The PDK used here is ASAP7 with modified .lib files: the timing, capacitance and power values were changed, while the .lef, .gds and wire RC files are unchanged. All results below are for the modified .lib, and differ from what the original PDK gives.

### src/rtl/bound_flasher_pkg.sv
// Shared types and defaults for the bound-flasher lamp sequencer.
package bound_flasher_pkg;

  localparam int CNT_W        = 5;
  localparam int LAMP_NUM_DEF = 16;
  localparam int KICK_LO_DEF  = 5;
  localparam int KICK_HI_DEF  = 10;

  typedef enum logic [3:0] {
    IDLE,
    UP1,
    DOWN1,
    UP2,
    KB1,
    KB2,
    DOWN2,
    UP3,
    DOWN3
  } state_t;

endpackage

### src/rtl/step_prescaler.sv
// Free-running mod-TICK_DIV divider producing a registered one-clock step pulse.
// Only instantiated when LAMP_SEQ_PRESCALE_EN is defined.
module step_prescaler #(
  parameter int TICK_DIV = 4
) (
  input  logic clk,
  input  logic rst_n,
  output logic step_en
);

  localparam int DW = (TICK_DIV > 1) ? $clog2(TICK_DIV) : 1;

  logic [DW-1:0] div_q, div_d;
  logic          tick_q, tick_d;
  logic          wrap;

  always_comb begin
    wrap   = (div_q == DW'(TICK_DIV - 1));
    div_d  = wrap ? '0 : div_q + DW'(1);
    tick_d = wrap;
  end

  always_ff @(posedge clk or negedge rst_n) begin
    if (!rst_n) begin
      div_q  <= '0;
      tick_q <= 1'b0;
    end else begin
      div_q  <= div_d;
      tick_q <= tick_d;
    end
  end

  assign step_en = tick_q;

endmodule

### src/rtl/lamp_sequencer.sv
// Bound-flasher FSM and up/down lamp counter with registered thermometer lamp output.
// Optional step prescaler enabled by defining LAMP_SEQ_PRESCALE_EN.
module lamp_sequencer
  import bound_flasher_pkg::*;
#(
  parameter int LAMP_NUM = LAMP_NUM_DEF,
  parameter int KICK_LO  = KICK_LO_DEF,
  parameter int KICK_HI  = KICK_HI_DEF
`ifdef LAMP_SEQ_PRESCALE_EN
  ,
  parameter int TICK_DIV = 4
`endif
) (
  input  logic                clk,
  input  logic                rst_n,
  input  logic                flick,
  input  logic                kickback_match,
  output logic [CNT_W-1:0]    counter,
  output logic [LAMP_NUM-1:0] lamp,
  output logic                busy,
  output state_t              state_dbg
);

  localparam logic [CNT_W-1:0] TOP_C = CNT_W'(LAMP_NUM);
  localparam logic [CNT_W-1:0] LO_C  = CNT_W'(KICK_LO);
  localparam logic [CNT_W-1:0] HI_C  = CNT_W'(KICK_HI);
  localparam logic [CNT_W-1:0] ONE_C = CNT_W'(1);

  logic step_en;

`ifdef LAMP_SEQ_PRESCALE_EN
  step_prescaler #(.TICK_DIV(TICK_DIV)) u_step_prescaler (
    .clk     (clk),
    .rst_n   (rst_n),
    .step_en (step_en)
  );
`else
  assign step_en = 1'b1;
`endif

  state_t                state_q, state_d;
  logic [CNT_W-1:0]      counter_q, counter_d;
  logic [LAMP_NUM-1:0]   lamp_q, lamp_d;
  logic                  busy_q, busy_d;

  always_comb begin
    state_d   = state_q;
    counter_d = counter_q;
    if (step_en) begin
      unique case (state_q)
        IDLE: begin
          if (flick) begin
            state_d   = UP1;
            counter_d = ONE_C;
          end
        end
        UP1: begin
          if (kickback_match) begin
            state_d   = KB1;
            counter_d = counter_q - ONE_C;
          end else if (counter_q == TOP_C) begin
            state_d   = DOWN1;
            counter_d = TOP_C - ONE_C;
          end else begin
            counter_d = counter_q + ONE_C;
          end
        end
        DOWN1: begin
          if (counter_q == LO_C) begin
            state_d   = UP2;
            counter_d = LO_C + ONE_C;
          end else begin
            counter_d = counter_q - ONE_C;
          end
        end
        UP2: begin
          if (kickback_match) begin
            state_d   = KB2;
            counter_d = HI_C - ONE_C;
          end else if (counter_q == HI_C) begin
            state_d   = DOWN2;
            counter_d = HI_C - ONE_C;
          end else begin
            counter_d = counter_q + ONE_C;
          end
        end
        KB1: begin
          if (counter_q == '0) begin
            state_d   = UP1;
            counter_d = ONE_C;
          end else begin
            counter_d = counter_q - ONE_C;
          end
        end
        KB2: begin
          if (counter_q == LO_C) begin
            state_d   = UP2;
            counter_d = LO_C + ONE_C;
          end else begin
            counter_d = counter_q - ONE_C;
          end
        end
        DOWN2: begin
          if (counter_q == '0) begin
            state_d   = UP3;
            counter_d = ONE_C;
          end else begin
            counter_d = counter_q - ONE_C;
          end
        end
        UP3: begin
          if (counter_q == LO_C) begin
            state_d   = DOWN3;
            counter_d = LO_C - ONE_C;
          end else begin
            counter_d = counter_q + ONE_C;
          end
        end
        DOWN3: begin
          if (counter_q == '0) begin
            state_d   = IDLE;
            counter_d = '0;
          end else begin
            counter_d = counter_q - ONE_C;
          end
        end
        default: begin
          state_d   = IDLE;
          counter_d = '0;
        end
      endcase
    end

    // Decoded from the next count so lamp lands on the same edge as counter.
    lamp_d = '0;
    for (int i = 0; i < LAMP_NUM; i++) begin
      lamp_d[i] = (CNT_W'(i) < counter_d);
    end
    busy_d = (state_d != IDLE);
  end

  always_ff @(posedge clk or negedge rst_n) begin
    if (!rst_n) begin
      state_q   <= IDLE;
      counter_q <= '0;
      lamp_q    <= '0;
      busy_q    <= 1'b0;
    end else begin
      state_q   <= state_d;
      counter_q <= counter_d;
      lamp_q    <= lamp_d;
      busy_q    <= busy_d;
    end
  end

  assign counter   = counter_q;
  assign lamp      = lamp_q;
  assign busy      = busy_q;
  assign state_dbg = state_q;

endmodule

### config.mk
export PLATFORM = asap7
export DESIGN_NAME = lamp_sequencer
export DESIGN_NICKNAME = d
export VERILOG_FILES = /design/src/rtl/bound_flasher_pkg.sv /design/src/rtl/step_prescaler.sv /design/src/rtl/lamp_sequencer.sv
export SDC_FILE = /design/constraint.sdc
export NUM_CORES = 1
export LEC_CHECK = 0
export CAP_MARGIN = 40
export CORE_MARGIN = 1
export CORE_UTILIZATION = 35
export CORNER = TC
export CTS_BUF_LIST = BUFx8_ASAP7_75t_R BUFx16f_ASAP7_75t_R
export CTS_CLUSTER_DIAMETER = 30
export DETAILED_ROUTE_END_ITERATION = 8
export DONT_BUFFER_PORTS = 1
export GPL_ROUTABILITY_DRIVEN = 0
export SYNTH_ARGS = -nofsm -noshare
export SYNTH_HDL_FRONTEND = slang
export SYNTH_SLANG_ARGS = --single-unit
export TC_NLDM_LIB_FILES = /design/modified/asap7sc7p5t_AO_RVT_TT_nldm_211120.lib /design/modified/asap7sc7p5t_INVBUF_RVT_TT_nldm_220122.lib /design/modified/asap7sc7p5t_OA_RVT_TT_nldm_211120.lib /design/modified/asap7sc7p5t_SIMPLE_RVT_TT_nldm_211120.lib /design/modified/asap7sc7p5t_SEQ_RVT_TT_nldm_220123.lib
### constraint.sdc
# times in ps, capacitances in fF
create_clock -name clk -period 340 [get_ports clk]
set_clock_uncertainty 5 [all_clocks]
set_input_delay 68 -clock clk [delete_from_list [all_inputs] [get_ports clk]]
set_output_delay 68 -clock clk [all_outputs]
set_load 10 [all_outputs]
### asap7_excerpts/config.mk
# Some lines of asap7/config.mk
# A value set with ?= is a default, which the design's own settings replace.
export DONT_USE_CELLS          = *x1p*_ASAP7* *xp*_ASAP7*
export DONT_USE_CELLS          += SDF* ICG*
export IO_PLACER_H             ?= M4
export IO_PLACER_V             ?= M5
export PLACE_DENSITY ?= 0.60
export MIN_ROUTING_LAYER       ?= M2
export MIN_CLK_ROUTING_LAYER   ?= M4
export MAX_ROUTING_LAYER       ?= M7
### asap7_excerpts/tech.lef
# Some lines of asap7/lef/asap7_tech_1x_201209.lef
LAYER M2
  TYPE ROUTING ;
  DIRECTION HORIZONTAL ;
  WIDTH 0.018 ;
  PITCH 0.045 0.036 ;
END M2
LAYER M3
  TYPE ROUTING ;
  DIRECTION VERTICAL ;
  PITCH 0.036 ;
  WIDTH 0.018 ;
END M3
LAYER M4
  TYPE ROUTING ;
  DIRECTION HORIZONTAL ;
  PITCH 0.048 ;
  WIDTH 0.024 ;
END M4
LAYER M5
  TYPE ROUTING ;
  DIRECTION VERTICAL ;
  PITCH 0.048 ;
  WIDTH 0.024 ;
END M5
LAYER M6
  TYPE ROUTING ;
  DIRECTION HORIZONTAL ;
  PITCH 0.064 ;
  WIDTH 0.032 ;
END M6
LAYER M7
  TYPE ROUTING ;
  DIRECTION VERTICAL ;
  PITCH 0.064 ;
  WIDTH 0.032 ;
  TYPE ROUTING ;
  DIRECTION VERTICAL ;
END M7
# Some lines of asap7/lef/asap7sc7p5t_28_R_1x_220121a.lef
SITE asap7sc7p5t
  CLASS CORE ;
  SIZE 0.054 BY 0.270 ;
END asap7sc7p5t
### asap7_excerpts/setRC.tcl
# Some lines of asap7/setRC.tcl
# Resistance in kohm and capacitance in fF, per um of wire. Final timing uses extracted values instead.
set_layer_rc -layer M2 -resistance 4.62311E-02 -capacitance 1.84542E-01
set_layer_rc -layer M3 -resistance 3.63251E-02 -capacitance 1.53955E-01
set_layer_rc -layer M4 -resistance 2.03083E-02 -capacitance 1.89434E-01
set_layer_rc -layer M5 -resistance 1.93005E-02 -capacitance 1.71593E-01
set_layer_rc -layer M6 -resistance 1.18619E-02 -capacitance 1.76146E-01
set_layer_rc -layer M7 -resistance 1.25311E-02 -capacitance 1.47030E-01
set_wire_rc -signal -resistance 3.23151E-02 -capacitance 1.73323E-01
set_wire_rc -clock -resistance 5.13971E-02 -capacitance 1.44549E-01
### asap7_excerpts/modified/cells.lib
/* Modified .lib (not the original ASAP7 values) */
/* An excerpt, not the whole library; the values are the modified ones that the flow read. Cells:
   for some kinds of gate, the type with the most instances after synthesis of the first run. Some
   cells of the worst setup path after layout of the first run are included. Some of that path's
   arcs have their delay table, with only the index points near the path's slews and loads. Where
   several tables fit an arc's edges, the slowest sets its delay; tables that set no delay on this
   path are left out. Further tables are examples, with their first few index points only. All files
   have the units and conditions of the first. Everything else is left out. */
/* /design/modified/asap7sc7p5t_AO_RVT_TT_nldm_211120.lib (modified) */
library (asap7sc7p5t_AO_RVT_TT_nldm_211120) {
  delay_model : table_lookup;
  capacitive_load_unit (1,ff);
  leakage_power_unit : "1pW";
  time_unit : "1ps";
  voltage_unit : "1V";
  nom_voltage : 0.7;
  lu_table_template (delay_template_7x7_x1) {
    variable_1 : input_net_transition;
    variable_2 : total_output_net_capacitance;
  }
  power_lut_template (power_template_7x7_x1) {
    variable_1 : input_transition_time;
    variable_2 : total_output_net_capacitance;
  }
  cell (AO21x1_ASAP7_75t_R) {
    area : 0.08748;
    leakage_power () {
      value : 179.573;
    }
    pin (Y) {
      direction : output;
      function : "(A1 * A2) + (B)";
      internal_power () {
        related_pin : "B";
        when : "(!A1 * !A2)";
        rise_power (power_template_7x7_x1) {
          index_1 ("5, 10, 20");
          index_2 ("0.72, 1.44");
          values ( \
            "0.106126, 0.110382", \
            "0.101758, 0.105774", \
            "0.0974778, 0.100863" \
          );
        }
      }
    }
    pin (A1) {
      direction : input;
      capacitance : 0.695031;
      rise_capacitance : 0.695031;
      fall_capacitance : 0.684349;
    }
    pin (A2) {
      direction : input;
      capacitance : 0.712525;
      rise_capacitance : 0.712525;
      fall_capacitance : 0.712012;
    }
    pin (B) {
      direction : input;
      capacitance : 0.713421;
      rise_capacitance : 0.705637;
      fall_capacitance : 0.713421;
    }
  }
  cell (AO21x2_ASAP7_75t_R) {
    area : 0.10206;
    pin (Y) {
      direction : output;
      function : "(A1 * A2) + (B)";
      timing () {
        related_pin : "B";
        timing_sense : positive_unate;
        timing_type : combinational;
        when : "(!A1 * A2)";
        cell_rise (delay_template_7x7_x1) {
          index_1 ("20, 40");
          index_2 ("1.44, 2.88");
          values ( \
            "24.8312, 28.7528", \
            "30.9265, 34.8146" \
          );
        }
      }
    }
    pin (A1) {
      direction : input;
      capacitance : 0.695424;
      rise_capacitance : 0.695424;
      fall_capacitance : 0.685957;
    }
    pin (A2) {
      direction : input;
      capacitance : 0.71475;
      rise_capacitance : 0.71475;
      fall_capacitance : 0.714247;
    }
    pin (B) {
      direction : input;
      capacitance : 0.715558;
      rise_capacitance : 0.706507;
      fall_capacitance : 0.715558;
    }
  }
}
/* /design/modified/asap7sc7p5t_INVBUF_RVT_TT_nldm_220122.lib (modified) */
library (asap7sc7p5t_INVBUF_RVT_TT_nldm_211120) {
  lu_table_template (delay_template_7x7_x1) {
    variable_1 : input_net_transition;
    variable_2 : total_output_net_capacitance;
  }
  cell (BUFx2_ASAP7_75t_R) {
    area : 0.0729;
    leakage_power () {
      value : 170.532;
    }
    pin (Y) {
      direction : output;
      function : "A";
      timing () {
        related_pin : "A";
        timing_sense : positive_unate;
        timing_type : combinational;
        cell_rise (delay_template_7x7_x1) {
          index_1 ("5, 10, 20");
          index_2 ("1.44, 2.88, 5.76");
          values ( \
            "12.3402, 14.7562, 19.1099", \
            "13.6355, 16.0008, 20.4342", \
            "15.9895, 18.3708, 22.7053" \
          );
        }
      }
    }
    pin (A) {
      direction : input;
      capacitance : 0.705248;
      rise_capacitance : 0.705248;
      fall_capacitance : 0.705184;
    }
  }
  cell (INVx1_ASAP7_75t_R) {
    area : 0.04374;
    leakage_power () {
      value : 55.2515;
    }
    pin (Y) {
      direction : output;
      function : "!A";
    }
    pin (A) {
      direction : input;
      capacitance : 0.657124;
      rise_capacitance : 0.657124;
      fall_capacitance : 0.656826;
    }
  }
  cell (INVx2_ASAP7_75t_R) {
    area : 0.05832;
    pin (Y) {
      direction : output;
      function : "!A";
      timing () {
        related_pin : "A";
        timing_sense : negative_unate;
        timing_type : combinational;
        cell_fall (delay_template_7x7_x1) {
          index_1 ("20, 40, 80");
          index_2 ("2.88, 5.76, 11.52");
          values ( \
            "15.1836, 21.1848, 32.092", \
            "20.2114, 28.3509, 40.6728", \
            "26.8001, 38.1894, 54.7209" \
          );
        }
      }
    }
    pin (A) {
      direction : input;
      capacitance : 1.26438;
      rise_capacitance : 1.26438;
      fall_capacitance : 1.26311;
    }
  }
}
/* /design/modified/asap7sc7p5t_OA_RVT_TT_nldm_211120.lib (modified) */
library (asap7sc7p5t_OA_RVT_TT_nldm_211120) {
  lu_table_template (delay_template_7x7_x1) {
    variable_1 : input_net_transition;
    variable_2 : total_output_net_capacitance;
  }
  cell (OA211x2_ASAP7_75t_R) {
    area : 0.11664;
    leakage_power () {
      value : 144.186;
    }
    pin (Y) {
      direction : output;
      function : "(A1 * B * C) + (A2 * B * C)";
      timing () {
        related_pin : "A1";
        timing_sense : positive_unate;
        timing_type : combinational;
        cell_rise (delay_template_7x7_x1) {
          index_1 ("5, 10");
          index_2 ("1.44, 2.88");
          values ( \
            "33.864, 39.2532", \
            "35.6777, 41.0738" \
          );
        }
      }
    }
    pin (A1) {
      direction : input;
      capacitance : 0.63452;
      rise_capacitance : 0.62806;
      fall_capacitance : 0.63452;
    }
    pin (A2) {
      direction : input;
      capacitance : 0.67198;
      rise_capacitance : 0.671646;
      fall_capacitance : 0.67198;
    }
    pin (B) {
      direction : input;
      capacitance : 0.511956;
      rise_capacitance : 0.511956;
      fall_capacitance : 0.503814;
    }
    pin (C) {
      direction : input;
      capacitance : 0.52579;
      rise_capacitance : 0.52579;
      fall_capacitance : 0.514613;
    }
  }
}
/* /design/modified/asap7sc7p5t_SIMPLE_RVT_TT_nldm_211120.lib (modified) */
library (asap7sc7p5t_SIMPLE_RVT_TT_nldm_211120) {
  lu_table_template (delay_template_7x7_x1) {
    variable_1 : input_net_transition;
    variable_2 : total_output_net_capacitance;
  }
  power_lut_template (power_template_7x7_x1) {
    variable_1 : input_transition_time;
    variable_2 : total_output_net_capacitance;
  }
  cell (AND3x1_ASAP7_75t_R) {
    area : 0.08748;
    leakage_power () {
      value : 122.927;
    }
    pin (Y) {
      direction : output;
      function : "(A * B * C)";
      timing () {
        related_pin : "A";
        timing_sense : positive_unate;
        timing_type : combinational;
        cell_rise (delay_template_7x7_x1) {
          index_1 ("5, 10");
          index_2 ("0.72, 1.44, 2.88");
          values ( \
            "16.8655, 19.7779, 24.7587", \
            "17.8632, 20.8121, 25.7357" \
          );
        }
      }
    }
    pin (A) {
      direction : input;
      capacitance : 0.86694;
      rise_capacitance : 0.86598;
      fall_capacitance : 0.86694;
    }
    pin (B) {
      direction : input;
      capacitance : 0.812932;
      rise_capacitance : 0.812932;
      fall_capacitance : 0.795418;
    }
    pin (C) {
      direction : input;
      capacitance : 0.811866;
      rise_capacitance : 0.811866;
      fall_capacitance : 0.792737;
    }
  }
  cell (NAND2x1_ASAP7_75t_R) {
    area : 0.08748;
    leakage_power () {
      value : 123.168;
    }
    pin (Y) {
      direction : output;
      function : "(!A) + (!B)";
      internal_power () {
        related_pin : "B";
        rise_power (power_template_7x7_x1) {
          index_1 ("5, 10, 20");
          index_2 ("0.72, 1.44");
          values ( \
            "0.180322, 0.187495", \
            "0.173228, 0.178848", \
            "0.166211, 0.170487" \
          );
        }
      }
    }
    pin (A) {
      direction : input;
      capacitance : 1.0595;
      rise_capacitance : 1.0595;
      fall_capacitance : 1.02075;
    }
    pin (B) {
      direction : input;
      capacitance : 1.05965;
      rise_capacitance : 1.05806;
      fall_capacitance : 1.05965;
    }
  }
  cell (NAND3x2_ASAP7_75t_R) {
    area : 0.2916;
    pin (Y) {
      direction : output;
      function : "(!A) + (!B) + (!C)";
      timing () {
        related_pin : "B";
        timing_sense : negative_unate;
        timing_type : combinational;
        cell_rise (delay_template_7x7_x1) {
          index_1 ("20, 40");
          index_2 ("2.88, 5.76, 11.52");
          values ( \
            "14.2104, 18.2345, 26.1646", \
            "18.8833, 23.3089, 31.2487" \
          );
        }
      }
    }
    pin (A) {
      direction : input;
      capacitance : 2.82891;
      rise_capacitance : 2.82013;
      fall_capacitance : 2.82891;
    }
    pin (B) {
      direction : input;
      capacitance : 2.76528;
      rise_capacitance : 2.76528;
      fall_capacitance : 2.65634;
    }
    pin (C) {
      direction : input;
      capacitance : 2.5516;
      rise_capacitance : 2.5516;
      fall_capacitance : 2.42646;
    }
  }
  cell (NOR2x1_ASAP7_75t_R) {
    area : 0.08748;
    leakage_power () {
      value : 82.8834;
    }
    pin (Y) {
      direction : output;
      function : "(!A * !B)";
      timing () {
        related_pin : "A";
        timing_sense : negative_unate;
        timing_type : combinational;
        cell_rise (delay_template_7x7_x1) {
          index_1 ("5, 10");
          index_2 ("0.72, 1.44, 2.88");
          values ( \
            "7.97669, 10.388, 15.1384", \
            "9.26898, 11.6994, 16.4744" \
          );
        }
      }
    }
    pin (A) {
      direction : input;
      capacitance : 1.19162;
      rise_capacitance : 1.14685;
      fall_capacitance : 1.19162;
    }
    pin (B) {
      direction : input;
      capacitance : 1.21044;
      rise_capacitance : 1.21044;
      fall_capacitance : 1.2075;
    }
  }
  cell (OR3x1_ASAP7_75t_R) {
    area : 0.08748;
    leakage_power () {
      value : 72.1141;
    }
    pin (Y) {
      direction : output;
      function : "(A) + (B) + (C)";
      timing () {
        related_pin : "A";
        timing_sense : positive_unate;
        timing_type : combinational;
        cell_fall (delay_template_7x7_x1) {
          index_1 ("40, 80");
          index_2 ("2.88, 5.76");
          values ( \
            "33.5804, 41.2914", \
            "39.8987, 47.8979" \
          );
        }
      }
    }
    pin (A) {
      direction : input;
      capacitance : 0.798537;
      rise_capacitance : 0.798537;
      fall_capacitance : 0.795706;
    }
    pin (B) {
      direction : input;
      capacitance : 0.746634;
      rise_capacitance : 0.731353;
      fall_capacitance : 0.746634;
    }
    pin (C) {
      direction : input;
      capacitance : 0.74702;
      rise_capacitance : 0.730314;
      fall_capacitance : 0.74702;
    }
  }
  cell (TIEHIx1_ASAP7_75t_R) {
    area : 0.04374;
    leakage_power () {
      value : 0.710235;
    }
    pin (H) {
      direction : output;
      function : "1";
    }
  }
  cell (XNOR2x2_ASAP7_75t_R) {
    area : 0.16038;
    leakage_power () {
      value : 193.96;
    }
    pin (Y) {
      direction : output;
      function : "(A * B) + (!A * !B)";
      timing () {
        related_pin : "A";
        timing_sense : positive_unate;
        timing_type : combinational;
        when : "B";
        cell_rise (delay_template_7x7_x1) {
          index_1 ("5, 10, 20");
          index_2 ("1.44, 2.88");
          values ( \
            "19.2159, 22.4589", \
            "20.2291, 23.4716", \
            "22.2018, 25.4336" \
          );
        }
      }
    }
    pin (A) {
      direction : input;
      capacitance : 1.08937;
      rise_capacitance : 1.0846;
      fall_capacitance : 1.08937;
    }
    pin (B) {
      direction : input;
      capacitance : 1.05319;
      rise_capacitance : 1.05319;
      fall_capacitance : 0.936062;
    }
  }
}
/* /design/modified/asap7sc7p5t_SEQ_RVT_TT_nldm_220123.lib (modified) */
library (asap7sc7p5t_SEQ_RVT_TT_nldm_220123) {
  lu_table_template (delay_template_7x7) {
    variable_1 : input_net_transition;
    variable_2 : total_output_net_capacitance;
  }
  power_lut_template (passive_power_template_7x1) {
    variable_1 : input_transition_time;
  }
  cell (DFFASRHQNx1_ASAP7_75t_R) {
    area : 0.37908;
    leakage_power () {
      value : 291.441;
    }
    pin (QN) {
      direction : output;
      function : "IQN";
      timing () {
        related_pin : "CLK";
        timing_sense : non_unate;
        timing_type : rising_edge;
        cell_rise (delay_template_7x7) {
          index_1 ("10, 20, 40");
          index_2 ("5.76, 11.52");
          values ( \
            "58.2036, 75.6842", \
            "60.6218, 78.1171", \
            "64.6381, 82.116" \
          );
        }
      }
    }
    pin (CLK) {
      direction : input;
      capacitance : 0.652688;
      rise_capacitance : 0.652688;
      fall_capacitance : 0.650145;
      internal_power () {
        when : "(!D * !RESETN * !SETN * !QN)";
        rise_power (passive_power_template_7x1) {
          index_1 ("5, 10");
          values ( \
            "0.176229, 0.174311" \
          );
        }
      }
    }
    pin (D) {
      direction : input;
      capacitance : 0.791967;
      rise_capacitance : 0.791967;
      fall_capacitance : 0.787845;
    }
    pin (RESETN) {
      direction : input;
      capacitance : 1.0431;
      rise_capacitance : 1.0431;
      fall_capacitance : 1.03963;
    }
    pin (SETN) {
      direction : input;
      capacitance : 1.52202;
      rise_capacitance : 1.51891;
      fall_capacitance : 1.52202;
    }
    ff (IQN,IQNN) {
      clear : "!SETN";
      clocked_on : "CLK";
      next_state : "!D";
      preset : "!RESETN";
    }
  }
}
Results with the modified .lib:
=== Yosys cells after proc, flatten, opt, wreduce, memory -nomap -nowiden ===
Index checks and enable logic that the tools add are counted.

* Divide/modulo/power cells: 0
* Eq/ne operators: 11
* Bitwise operators: 0
* Mux-type cells: 21
* Multiply operators: 0
* Reduce and logical (&&, ||, !) cells: 5
* Add/subtract/negate cells: 2
* Magnitude comparators: 16
* Shift operators: 0

{| class="wikitable"
|+ Operators with widths
! operator !! count
|-
| $mux 5 || 9
|-
| $lt 4x5->1 const A || 8
|-
| $mux 4 || 10
|-
| $pmux 5 s7 || 1
|-
| $pmux 4 s8 || 1
|-
| $lt 3x5->1 const A || 4
|-
| $eq 4x3->1 const B || 4
|-
| $lt 1x5->1 const A || 2
|-
| $lt 2x5->1 const A || 2
|-
| $eq 4x2->1 const B || 2
|-
| $add 5x1->5 const B || 1
|-
| $eq 5x3->1 const B || 1
|-
| $eq 5x4->1 const B || 1
|-
| $eq 5x5->1 const B || 1
|-
| $logic_not 5->1 || 1
|-
| $sub 5x1->5 const B || 1
|-
| $eq 4x1->1 const B || 1
|-
| $eq 4x4->1 const B || 1
|-
| $logic_not 4->1 || 1
|-
| $reduce_bool 4->1 || 1
|-
| $reduce_or 2->1 || 2
|}

* Logic and storage cells: 59
* Register bits after elaboration: 26
* ROM bits: 0
* Bits in writable memories: 0
* Input port bits: 4
* Memories: 0
* Latch bits: 0

=== Logic depth before layout (Yosys ltp) ===
Gate-level depths: netlist of the first run.

* Word-level depth: 5
* Gate-level depth with buffers: 9
* Gate-level depth less buffers: 7

=== Worst setup path before layout of the first run ===
No wires, ideal clock.

* Path kind: register to register
* Start point: reg state_q[1], in the netlist state_dbg[1]
* End point: reg lamp_q[6], in the netlist lamp[6]
* Data arrival time: 299.8 ps
* Buffers on the path: 1
* Setup time: 14.9 ps
* Clock period less this slack: 319.7 ps
* Required time: 320.1 ps
* Path slack: 20.3 ps
* Stages on the path, launching flop included: 9
* Path through: DFFASRHQNx1 -> INVx1 -> AND4x1 -> NAND2x1 -> OA211x2 -> NAND3x2 -> OR2x2 -> BUFx6f -> AO21x2

* Word-level cells in the longest chain between the ends: 4
* Elaborated cells between the ends (all ways): 13

{| class="wikitable"
|+ RTL lines
! item !! line !! text
|-
| start, declared || lamp_sequencer.sv:41 || <nowiki>state_t state_q, state_d;</nowiki>
|-
| start signal, assigned || lamp_sequencer.sv:149 || <nowiki>state_q <= state_d;</nowiki>
|-
| $eq 4x3->1 or $eq 4x2->1 (tied branches) || lamp_sequencer.sv:50 || <nowiki>unique case (state_q)</nowiki>
|-
| $reduce_or 2->1 (no source line) || -- ||
|-
| $pmux 5 s7 * || lamp_sequencer.sv:50 ||
|-
| via counter_d[3] || lamp_sequencer.sv:42 || <nowiki>logic [CNT_W-1:0] counter_q, counter_d;</nowiki>
|-
| $lt 3x5->1 * || lamp_sequencer.sv:137 || <nowiki>lamp_d[i] = (CNT_W'(i) < counter_d);</nowiki>
|-
| via lamp_d[6] || lamp_sequencer.sv:43 || <nowiki>logic [LAMP_NUM-1:0] lamp_q, lamp_d;</nowiki>
|-
| end signal, assigned || lamp_sequencer.sv:151 || <nowiki>lamp_q <= lamp_d;</nowiki>
|-
| end, declared || lamp_sequencer.sv:43 ||
|}

The timed path passes the listed nets; every way through them passes the cells marked *.

=== Worst setup path in the final report of the first run ===
* Start point: reg state_q[2], in the netlist state_dbg[2]
* End point: reg lamp_q[6], in the netlist lamp[6]

The elaborated chain is that of the path after synthesis.

=== The excerpt's cells in the synthesized netlist of the first run ===
{| class="wikitable"
|+ Cells by type
! cell type !! count !! total area (um^2)
|-
| DFFASRHQNx1 || 25 || 9.477
|-
| INVx1 || 22 || 0.962
|-
| AO21x1 || 18 || 1.575
|-
| NAND2x1 || 15 || 1.312
|-
| OR3x1 || 8 || 0.700
|-
| INVx2 || 7 || 0.408
|-
| XNOR2x2 || 6 || 0.962
|-
| AND3x1 || 6 || 0.525
|-
| NOR2x1 || 6 || 0.525
|-
| BUFx2 || 5 || 0.364
|-
| OA211x2 || 4 || 0.467
|-
| NAND3x2 || 2 || 0.583
|-
| AO21x2 || 1 || 0.102
|-
| TIEHIx1 || 1 || 0.044
|-
| types not in the excerpt (23) || 54 || 6.342
|-
| total || 180 || 24.349
|}

=== Cell delays on the worst setup path of the routed design of the first run ===
Extracted parasitics: loads include the wires, and delays are computed at the effective capacitance, not at the whole load.

* Path kind: register to register
* Launch clock arrival: 33.3 ps

{| class="wikitable"
|+ Arcs
! cell type !! pins !! edge in and out !! wire delay to the input (ps) !! input transition (ps) !! output load (fF) !! cell delay (ps)
|-
| DFFASRHQNx1 || CLK to QN || rise to rise || 0.0 || 14.6 || 10.51 || 73.1
|-
| INVx2 || A to Y || rise to fall || 1.2 || 77.9 || 5.08 || 34.8
|-
| OR3x1 || A to Y || fall to fall || 0.5 || 42.5 || 3.17 || 34.6
|-
| AO21x1 || A2 to Y || fall to fall || 0.3 || 22.1 || 1.68 || 33.2
|-
| AO21x1 || A2 to Y || fall to fall || 0.2 || 19.9 || 2.88 || 37.7
|-
| NAND3x2 || B to Y || fall to rise || 0.3 || 29.5 || 7.93 || 23.1
|-
| OR2x2 || A to Y || rise to rise || 0.9 || 35.0 || 6.55 || 29.3
|-
| AO21x2 || B to Y || rise to rise || 0.7 || 25.8 || 0.93 || 25.2
|}

* Data arrival time: 328.6 ps
* Required time: 356.6 ps
* Path slack: 28.0 ps

Results with the modified .lib:
==> results of run 1 <==
==> state kept, by name, indices dropped and copies added, names as in the netlist <==
register / flops
counter: 5
busy: 1
state_dbg: 4
lamp: 15
==> power groups by stage <==
stage | clock, mW | sequential [mW] | combinational, mW
after detailed placement | 0 | 0.138 | 0.599
after floorplan | 0 | 0.113 | 0.581
final | 0.0705 | 0.136 | 0.598
after global placement | 0 | 0.138 | 0.601
after CTS | 0.0715 | 0.137 | 0.601
after global routing | 0.0737 | 0.140 | 0.621
==> final cells by class <==
cell class | count | area [µm²] | share of cell area (%)
Inverter | 31 | 1.59 | 5.65
Clock inverter | 1 | 0.0729 | 0.259
Sequential cell | 25 | 9.48 | 33.7
Multi-Input combinational cell | 112 | 12.2 | 43.4
Clock buffer | 3 | 0.525 | 1.87
Tap cell | 60 | 1.75 | 6.22
Tie cell | 25 | 1.09 | 3.89
Timing Repair Buffer | 16 | 1.40 | 4.98
==> layout by cell type, fill, tap and decap left out, types with 3 or more instances in the layout <==
cell type / instances
AND4x2: 3
AND2x2: 4
INVx1: 22
INVx2: 7
OR2x2: 5
OR4x1: 3
BUFx3: 16
OR3x1: 8
NAND2x1: 15
TIEHIx1: 25
BUFx8: 3
DFFASRHQNx1: 25
OR2x4: 6
AO32x1: 4
AND3x1: 6
NOR2x1: 6
OA211x2: 4
XNOR2x2: 6
AO21x1: 18
==> worst reg2reg max path, stage by stage (launching register included) <==
cell and delay (ps):
DFFASRHQNx1 73, INVx2 36, OR3x1 35, AO21x1 34, AO21x1 38, NAND3x2 23, OR2x2 30, AO21x2 26
==> worst paths after layout <==
path | start | to | slack (ps)
max | state_dbg[2] | lamp[6] | 28
min | rst_n | lamp[12] | 11
max reg2reg | state_dbg[2] | lamp[6] | 28
min reg2reg | state_dbg[3] | state_dbg[3] | 72
max in group asynchronous | rst_n | counter[2] | 306
min in group clk | kickback_match | state_dbg[1] | 58
==> kinds of logic (layout without fill, tap and decap cells) <==
kind of cell | count (synthesis) | in the layout | share of synthesized area (%)
simple gates | 69 | 69 | 29.6
other cells | 1 | 25 | 0.180
buf+inv | 42 | 51 | 10.8
flops | 25 | 25 | 38.9
xor+xnor | 6 | 6 | 3.95
compound gates | 37 | 37 | 16.6
==> routing by layer <==
| metal | global-route usage [%] | vias to the layer above | part of all wire [%] |
|---|---|---|---|
| M7 | 0 | - | 0 |
| M6 | 0 | 0 | 0 |
| M5 | 1.21 | 0 | 2.8 |
| M4 | 1.76 | 24 | 9.2 |
| M3 | 10.6 | 118 | 48 |
| M2 | 12.1 | 887 | 40 |
| M1 | - | 640 | - |
==> stage by stage <==
step                      area, µm²  setup WS [ps]  cells  power [mW]  util (%)
after floorplan                25.4           20.3    204       0.693         -
after global placement         27.5           36.0    269       0.739      41.1
after detailed placement       27.5           29.9    269       0.737      41.1
after CTS                      28.1           29.0    273       0.809      42.0
after global routing           28.1           18.9    273       0.834      42.0
final                          28.1           28.0    273       0.805      42.0
==> reports/results.ini, run 1 <==
[die]
core_area_um2 = 66.9
die_x_um = 10.3
dieArea_um2 = 107
die_h_um = 10.3
num_io_pins = 30
start_util_pct = 36.4
row_count = 30

[clocking]
cts_resized = 0
holdBufCountCts = 0
cts_tree = built
path_clk_slew_ps = 15
cts_buffers = 3
cts-root-buf = BUFx8
clock-sinks = 25
clock_latency_ps = 35
cts_setup_buffers = 0
htreeDepth = 1
cts_buffer_depth = 2

[critical_path]
cp_max_fo = 10
critPathTopFamily = compound AO/OA/AOI/OAI gates
end_kind = flip-flop
start_kind = flip-flop
critPathMaxStageDelay_ps = 73
ff2ff_path_depth = 7
cp.arrival_ps = 329
critPathKind = flip-flop to flip-flop
path_cells = INVx2, OR3x1, AO21x1, AO21x1, NAND3x2, OR2x2, AO21x2
worstPathRequired_ps = 357
cp_slowest_cell = DFFASRHQNx1
critical_path_depth = 7
worst-path-buf-inv = 1
crit_top_cell = AO21x1

[sta]
grt_setup_unrepaired = no
maxSlewHeadroom_pct = 64.3
max_freq_ghz = 3.21
setup_viol = 0
fin_crit_ps = 312
fin_setup_tns_ps = 0
fin_crit_sh_pct = 91.8
worst_pin_slew_ps = 114
holdWs_ps = 11.3
slew_viol_final = 0
finalHoldViolCount = 0

[drt]
vias_per_cell = 6.11
vias = 1669
drt_wl_total_um = 459
drc_errors = 0
dr.pass1.iters = 4
drtIter0Drc = 27
wl_m3_um = 219
wl_per_cell_um = 1.68
drt-m2-wl_um = 183
ant_nets = 0
route.m4.wl_um = 42

[pwr]
seq_power_share_pct = 16.9
p_sw_uw = 472
power_frac_comb_pct = 74.3
ir_worst_vdd_uv = 4650
p_leak_nw = 21.6
switching_share_pct = 58.6
p_int_uw = 333
clock_power_share_pct = 8.8
power_density_nw_per_um2 = 28600

[layout]
nets = 218
antenna_cells = 0
drive_gt1_share_pct = 32.4
areaGrowthSynthToFinish_pct = 15.4
fillers = 360

[yosys]
avgSynthCellArea_um2 = 0.135
synth_warnings = 1
syn_area_um2 = 24.3
synthTopCellsByCount = DFFASRHQNx1, INVx1, AO21x1
ys_ff_latch = 25
synth_ff_type = DFFASRHQNx1
ys_types = 37
yosys.area.top_type = DFFASRHQNx1
async_reset_ff_share_pct = 100
synth_seq_area_share_pct = 38.9
synthCells = 180
ys_top_cells_by_area = DFFASRHQNx1, AO21x1, NAND2x1, INVx1, XNOR2x2
yosysMostFrequentCell = DFFASRHQNx1
synth_top_area_share_pct = 38.9

[min_path]
hold_path_class = input pin to asynchronous set/reset pin

[placement]
place_hpwl_um = 367
port_buffers = 0

[global_route]
grt_max_degree = 26
overflow = 0
grt_pass1_wl_um = 747
track_usage_pct = 5.30
grt_pass1_vias = 1548

[run]
drv_cap = 0

[status]
outcome = complete, no violations

Note: power is estimated with default switching activity, not from simulation.
==> run 2, diff against run 1 <==
Settings changed: ABC_AREA from default to 1, SETUP_SLACK_MARGIN from default to 15.0.
Results with the modified .lib:
==> run 2 against run 1 <==
Compared with the run above:
- worst setup slack gained 18 ps
- critical path depth is 6 higher
- die area up 21%
- synthesized cell count is 31% higher
- combinational power up 4.2%
- clock power shrank 3.3%
- via count is 12% higher
- global-route usage grew 0.12 points
- first-iteration DRC count increased by 48%
- flip-flop and latch count is the same
- sequential power down 3%
- highest routed layer unchanged
==> reports/results.ini, run 2 <==
[critical_path]
cp.arrival_ps = 311  ; -18 ps
crit_top_cell = NAND2x2
cp_max_fo = 8  ; -2
path_cells = INVx6, NAND2x2, NOR2x2, INVx4, NAND2x1, NAND2x1, AND2x4, NAND3x2, INVx5, NAND2x2, NAND2x2, NAND2x2, AND2x4
cp_slowest_cell = DFFASRHQNx1
ff2ff_path_depth = 13  ; +6
cp-startpoint = state_dbg[0]
critPathMaxStageDelay_ps = 74  ; about the same
r2r_start = state_dbg[0]
start_kind = flip-flop
reg2reg_to = lamp[10]
end_kind = flip-flop
worstPathRequired_ps = 356  ; about the same
critPathKind = flip-flop to flip-flop
r2r_slack_ps = 46  ; +18 ps

[layout]
areaGrowthSynthToFinish_pct = 12.9
nets = 272  ; +25%
largest_reg_flops = 15  ; unchanged
postLayoutCoreUtil_pct = 40.5  ; -1.5 points
antenna_cells = 0  ; unchanged
drive_gt1_share_pct = 32.6  ; +0.19 points
layout_commonest_cell = NAND2x1
final_cell_mix = NAND2x1, DFFASRHQNx1, TIEHIx1
stdcell_count = 335  ; +23%

[drt]
ant_nets = 0  ; unchanged
drt_wl_total_um = 535  ; +17%
wl_per_cell_um = 1.60  ; -5.0%
drtIter0Drc = 40  ; +48%
vias = 1865  ; +12%
vias_per_cell = 5.57  ; -8.9%
drc_errors = 0  ; unchanged
dr.pass1.iters = 2  ; -2

[yosys]
synth_ff_type = DFFASRHQNx1
ys_types = 31  ; -16%
synth_warnings = 1  ; unchanged
syn_area_um2 = 30.8  ; +26%
synthCells = 235  ; +31%
async_reset_ff_share_pct = 100  ; unchanged
yosys.area.top_type = DFFASRHQNx1
ys_ff_latch = 25  ; unchanged
synth_top_area_share_pct = 30.8  ; -8.1 points
yosysMostFrequentCell = NAND2x1
ys_top_cells_by_area = DFFASRHQNx1, NAND2x1, NAND2x2, NAND3x1, NOR2x1
synthTopCellsByCount = NAND2x1, DFFASRHQNx1, INVx1
synth_seq_area_share_pct = 30.8  ; -8.1 points
avgSynthCellArea_um2 = 0.131  ; -3.2%

[sta]
fin_crit_ps = 294  ; -17.5 ps
fin_setup_tns_ps = 0  ; unchanged
finalHoldViolCount = 0  ; unchanged
grt_setup_unrepaired = no
slew_viol_final = 0  ; unchanged
maxSlewHeadroom_pct = 64.2  ; -0.10 points
setup_viol = 0  ; unchanged
worst_pin_slew_ps = 115  ; +0.321 ps
max_freq_ghz = 3.40  ; +6.0%
fin_crit_sh_pct = 86.6  ; -5.2 points

[pwr]
p_leak_nw = 28.8  ; +33%
total_power_uw = 824  ; +2.3%
seq_power_share_pct = 16.0  ; -0.9 points
p_int_uw = 284  ; -15%
switching_share_pct = 65.5  ; +7.0 points
p_sw_uw = 540  ; +14%
power_density_nw_per_um2 = 23700  ; -17%
ir_worst_vdd_uv = 4240  ; -8.9%
power_frac_comb_pct = 75.7  ; +1.4 points
clock_power_share_pct = 8.3  ; -0.5 points

[placement]
place_hpwl_um = 456  ; +24%
dp_cells = 331  ; +23%
port_buffers = 0  ; unchanged

[global_route]
grt_pass1_wl_um = 877  ; +17%
track_usage_pct = 5.42  ; +0.12 points
overflow = 0  ; unchanged
grt_max_degree = 26  ; unchanged
grt_pass1_vias = 1788  ; +16%

[clocking]
cts_buffer_depth = 2  ; unchanged
clock_latency_ps = 35  ; about the same
cts_tree = built
cts_setup_buffers = 0  ; unchanged
htreeDepth = 1  ; unchanged
cts_buffers = 3  ; unchanged
clock-sinks = 25  ; unchanged
cts-root-buf = BUFx8
holdBufCountCts = 0  ; unchanged
path_clk_slew_ps = 14  ; about the same
cts_resized = 0  ; unchanged

[die]
core_area_um2 = 85.8  ; +28%
start_util_pct = 35.9  ; -0.50 points
dieArea_um2 = 129  ; +21%
num_io_pins = 30  ; unchanged
die_x_um = 11.4  ; +10%
row_count = 34  ; +13%
die_h_um = 11.4  ; +10%

[status]
outcome = complete, no violations

[run]
drv_cap = 0  ; unchanged

[min_path]
hold_path_class = input pin to asynchronous set/reset pin

-- run 2: changes by cell type after synthesis, moves of 4 or more --
cell,delta
AND2x2,+10
AO21x1,-15
AO32x1,-4
INVx5,+6
NAND2x1,+33
NAND2x2,+19
NAND3x1,+14
NOR2x1,+14
NOR2x2,+9
OA211x2,-4
OR2x4,-6
XNOR2x2,-6
XOR2x2,+4
-- run 2: layout make-up --
cell class,instances,area [µm²]
clock inverters,1,0.0437
tie cells,25,1.09
fillers,434,51.0
inverters,42,2.52
flip-flops and latches,25,9.48
multi-input cells,164,18.5
repair buffers,7,0.612
clock buffers,3,0.525
well taps,68,1.98
-- run 2: worst max path at each step --
stage / endpoint / cells past startpoint / slack, ps
2_1_floorplan: lamp[10] / 12 / 60
3_3_place_gp: lamp[6] / 12 / 51
3_5_place_dp: lamp[6] / 12 / 49
4_1_cts: lamp[10] / 13 / 47
5_1_grt: lamp[10] / 13 / 37
6_report: lamp[10] / 13 / 46
-- run 2: power groups by stage --
stage	Combinational (mW)	Sequential, mW	Clock (mW)
3_5_place_dp	0.626	0.133	0
5_1_grt	0.650	0.135	0.0718
2_1_floorplan	0.576	0.127	0
4_1_cts	0.628	0.133	0.0700
6_report	0.623	0.132	0.0682
3_3_place_gp	0.626	0.133	0
-- run 2: worst max-delay path: cells and delay by family, from the launching register on --
kind | cells | cell delay, ps
DFF | 1 | 74
buffers and inverters | 3 | 65
and+or+nand+nor | 10 | 132
-- run 2: stage by stage --
stage | setup WS [ps] | instance area, µm² | hold WS, ps
global route | 37.2 | 34.8 | 10.7
finish | 45.6 | 34.8 | 11.7
CTS | 46.9 | 34.8 | 11.3
floorplan | 60.2 | 31.8 | 47.8
global placement | 50.8 | 34.2 | 49.1
detailed placement | 48.8 | 34.2 | 48.9
-- run 2: metal layers --
| layer | vias to the layer above | global-route usage (%) | wire, µm |
|---|---|---|---|
| M1 | 744 | - | - |
| M4 | 22 | 1.41 | 27 |
| M3 | 57 | 12.1 | 290 |
| M7 | - | 0 | 0 |
| M5 | 0 | 1.26 | 18 |
| M2 | 1042 | 11.4 | 198 |
| M6 | 0 | 0 | 0 |
-- run 2: cell families (layout without fill, tap and decap cells) --
logic type,Yosys count,after routing,synth area share (%)
DFF,25,25,30.8
and+or+nand+nor,150,150,54.3
buffers and inverters,45,53,8.95
AOI/OAI and AO/OA,10,10,3.74
other,1,25,0.142
xor gates and xnor gates,4,4,2.08
==> run 3, diff against run 2 <==
Settings changed: CORE_ASPECT_RATIO from default to 1.2.
Results with the modified .lib:
==> run 3 against run 2 <==
Compared with the run above:
- critical path depth fell by 3
- via count fell by 1.7%
- total power rose by 2.8%
- largest cell class unchanged
- wire length rose by 2.4%
- core utilization rose by 0.68 points
- largest power group unchanged
- flip-flop and latch count did not move
- sequential power barely moved
- worst setup slack got worse by 1.3 ps
- critical path type unchanged
- worst hold slack got worse by 1.7 ps
- combinational power fell by 0.6%
- die area rose by 0.12%
==> reports/results.ini, run 3 (synthesized netlist as in run 2, its figures left out) <==
[critical_path]
r2r_slack_ps = 44  ; about the same
cp.arrival_ps = 314  ; +3 ps
cp_max_fo = 6  ; -2
start_kind = flip-flop
end_kind = flip-flop
r2r_start = counter[2]
ff2ff_path_depth = 10  ; -3
worstPathRequired_ps = 358  ; +2 ps
critPathKind = flip-flop to flip-flop
reg2reg_to = lamp[14]
cp-startpoint = counter[2]

[pwr]
total_power_uw = 847  ; +2.8%
ir_worst_vdd_uv = 4630  ; +9.3%
power_density_nw_per_um2 = 24100  ; +1.7%
p_leak_nw = 29.3  ; +1.6%

[die]
num_io_pins = 30  ; unchanged
dieArea_um2 = 130  ; +0.12%
core_area_um2 = 85.2  ; -0.61%
die_x_um = 10.6  ; -7.2%
die_h_um = 12.3  ; +7.9%
start_util_pct = 36.1  ; +0.22 points
row_count = 37  ; +8.8%

[clocking]
cts_resized = 0  ; unchanged
cts_buffer_depth = 2  ; unchanged
clock_latency_ps = 36  ; about the same
cts_setup_buffers = 0  ; unchanged
cts_tree = built
path_clk_slew_ps = 18  ; +4 ps
cts_buffers = 3  ; unchanged
htreeDepth = 1  ; unchanged
holdBufCountCts = 0  ; unchanged
clock-sinks = 25  ; unchanged
cts-root-buf = BUFx8

[drt]
vias = 1833  ; -1.7%
drc_errors = 0  ; unchanged
vias_per_cell = 5.39  ; -3.2%
ant_nets = 0  ; unchanged
drt_wl_total_um = 548  ; +2.4%
dr.pass1.iters = 2  ; unchanged
drt-m2-wl_um = 202  ; +2.0%
wl_per_cell_um = 1.61  ; +0.92%
drtIter0Drc = 37  ; -7.5%
wl_m3_um = 301  ; +3.8%
route.m4.wl_um = 28  ; +3.7%

[sta]
fin_crit_sh_pct = 87.0  ; +0.37 points
max_freq_ghz = 3.38  ; -0.43%
grt_setup_unrepaired = no
worst_pin_slew_ps = 115  ; +0.0670 ps
holdWs_ps = 9.94  ; -1.74 ps
maxSlewHeadroom_pct = 64.1  ; about the same
slew_viol_final = 0  ; unchanged
fin_setup_tns_ps = 0  ; unchanged
finalHoldViolCount = 0  ; unchanged
fin_crit_ps = 296  ; +1.26 ps
setup_viol = 0  ; unchanged

[placement]
dp_cells = 336  ; +1.5%
place_hpwl_um = 463  ; +1.4%
port_buffers = 0  ; unchanged

[layout]
final_cell_mix = NAND2x1, DFFASRHQNx1, TIEHIx1
antenna_cells = 0  ; unchanged
areaGrowthSynthToFinish_pct = 14.1
fillers = 466  ; +7.4%
layout_commonest_cell = NAND2x1
stdcell_count = 340  ; +1.5%
largest_reg_flops = 15  ; unchanged
nets = 271  ; -0.37%
drive_gt1_share_pct = 32.7  ; +0.12 points

[min_path]
hold_path_class = input pin to asynchronous set/reset pin

[status]
outcome = complete, no violations

[run]
drv_cap = 0  ; unchanged

[global_route]
track_usage_pct = 5.45  ; +0.033 points
grt_pass1_vias = 1873  ; +4.8%
grt_pass1_wl_um = 902  ; +2.9%
grt_max_degree = 26  ; unchanged
overflow = 0  ; unchanged

run 3: critical path, stage by stage (launching register included):
cell and delay, ps:
DFFASRHQNx1 68, INVx5 39, NOR2x2 22, NAND3x1 24, INVx2 18, OR2x2 22, NAND2x1 13, NAND3x2 14
NAND3x1 23, NOR2x1 18, NOR2x2 10
run 3: power by group:
group          switching, mW  internal (mW)  total [mW]
clock network         0.0378         0.0580      0.0958
registers             0.0444         0.0873       0.132
logic                  0.461          0.159       0.619
run 3: cell type report:
| class | count | area, µm² | area share (%) |
|---|---|---|---|
| timing repair buffer | 6 | 0.525 | 1.49 |
| clock buffer | 4 | 0.846 | 2.41 |
| multi-input combinational | 164 | 18.5 | 52.7 |
| inverter | 42 | 2.52 | 7.18 |
| tap | 74 | 2.16 | 6.14 |
| sequential | 25 | 9.48 | 27.0 |
| tie | 25 | 1.09 | 3.11 |
run 3: how the worst max path moves through the flow:
stage	to	slack, ps	cells past startpoint
3_5_place_dp	lamp[14]	49	10
2_1_floorplan	lamp[10]	60	12
6_report	lamp[14]	44	10
3_3_place_gp	lamp[14]	47	10
4_1_cts	lamp[14]	45	10
5_1_grt	lamp[14]	34	10
run 3: through the flow:
step | instance area, µm² | util [%] | setup slack (ps)
after CTS | 35.1 | 41.2 | 45.3
after global routing | 35.1 | 41.2 | 33.7
final | 35.1 | 41.2 | 44.3
after floorplan | 31.8 | - | 60.2
after global placement | 34.3 | 40.2 | 47.2
after detailed placement | 34.3 | 40.2 | 48.6
run 3: metal layers:
metal / GRT usage [%] / part of all wire, %
M2: 10.6 / 37
M3: 12.7 / 55
M4: 1.38 / 5.1
M5: 1.55 / 2.6
M6: 0 / 0
M7: 0 / 0
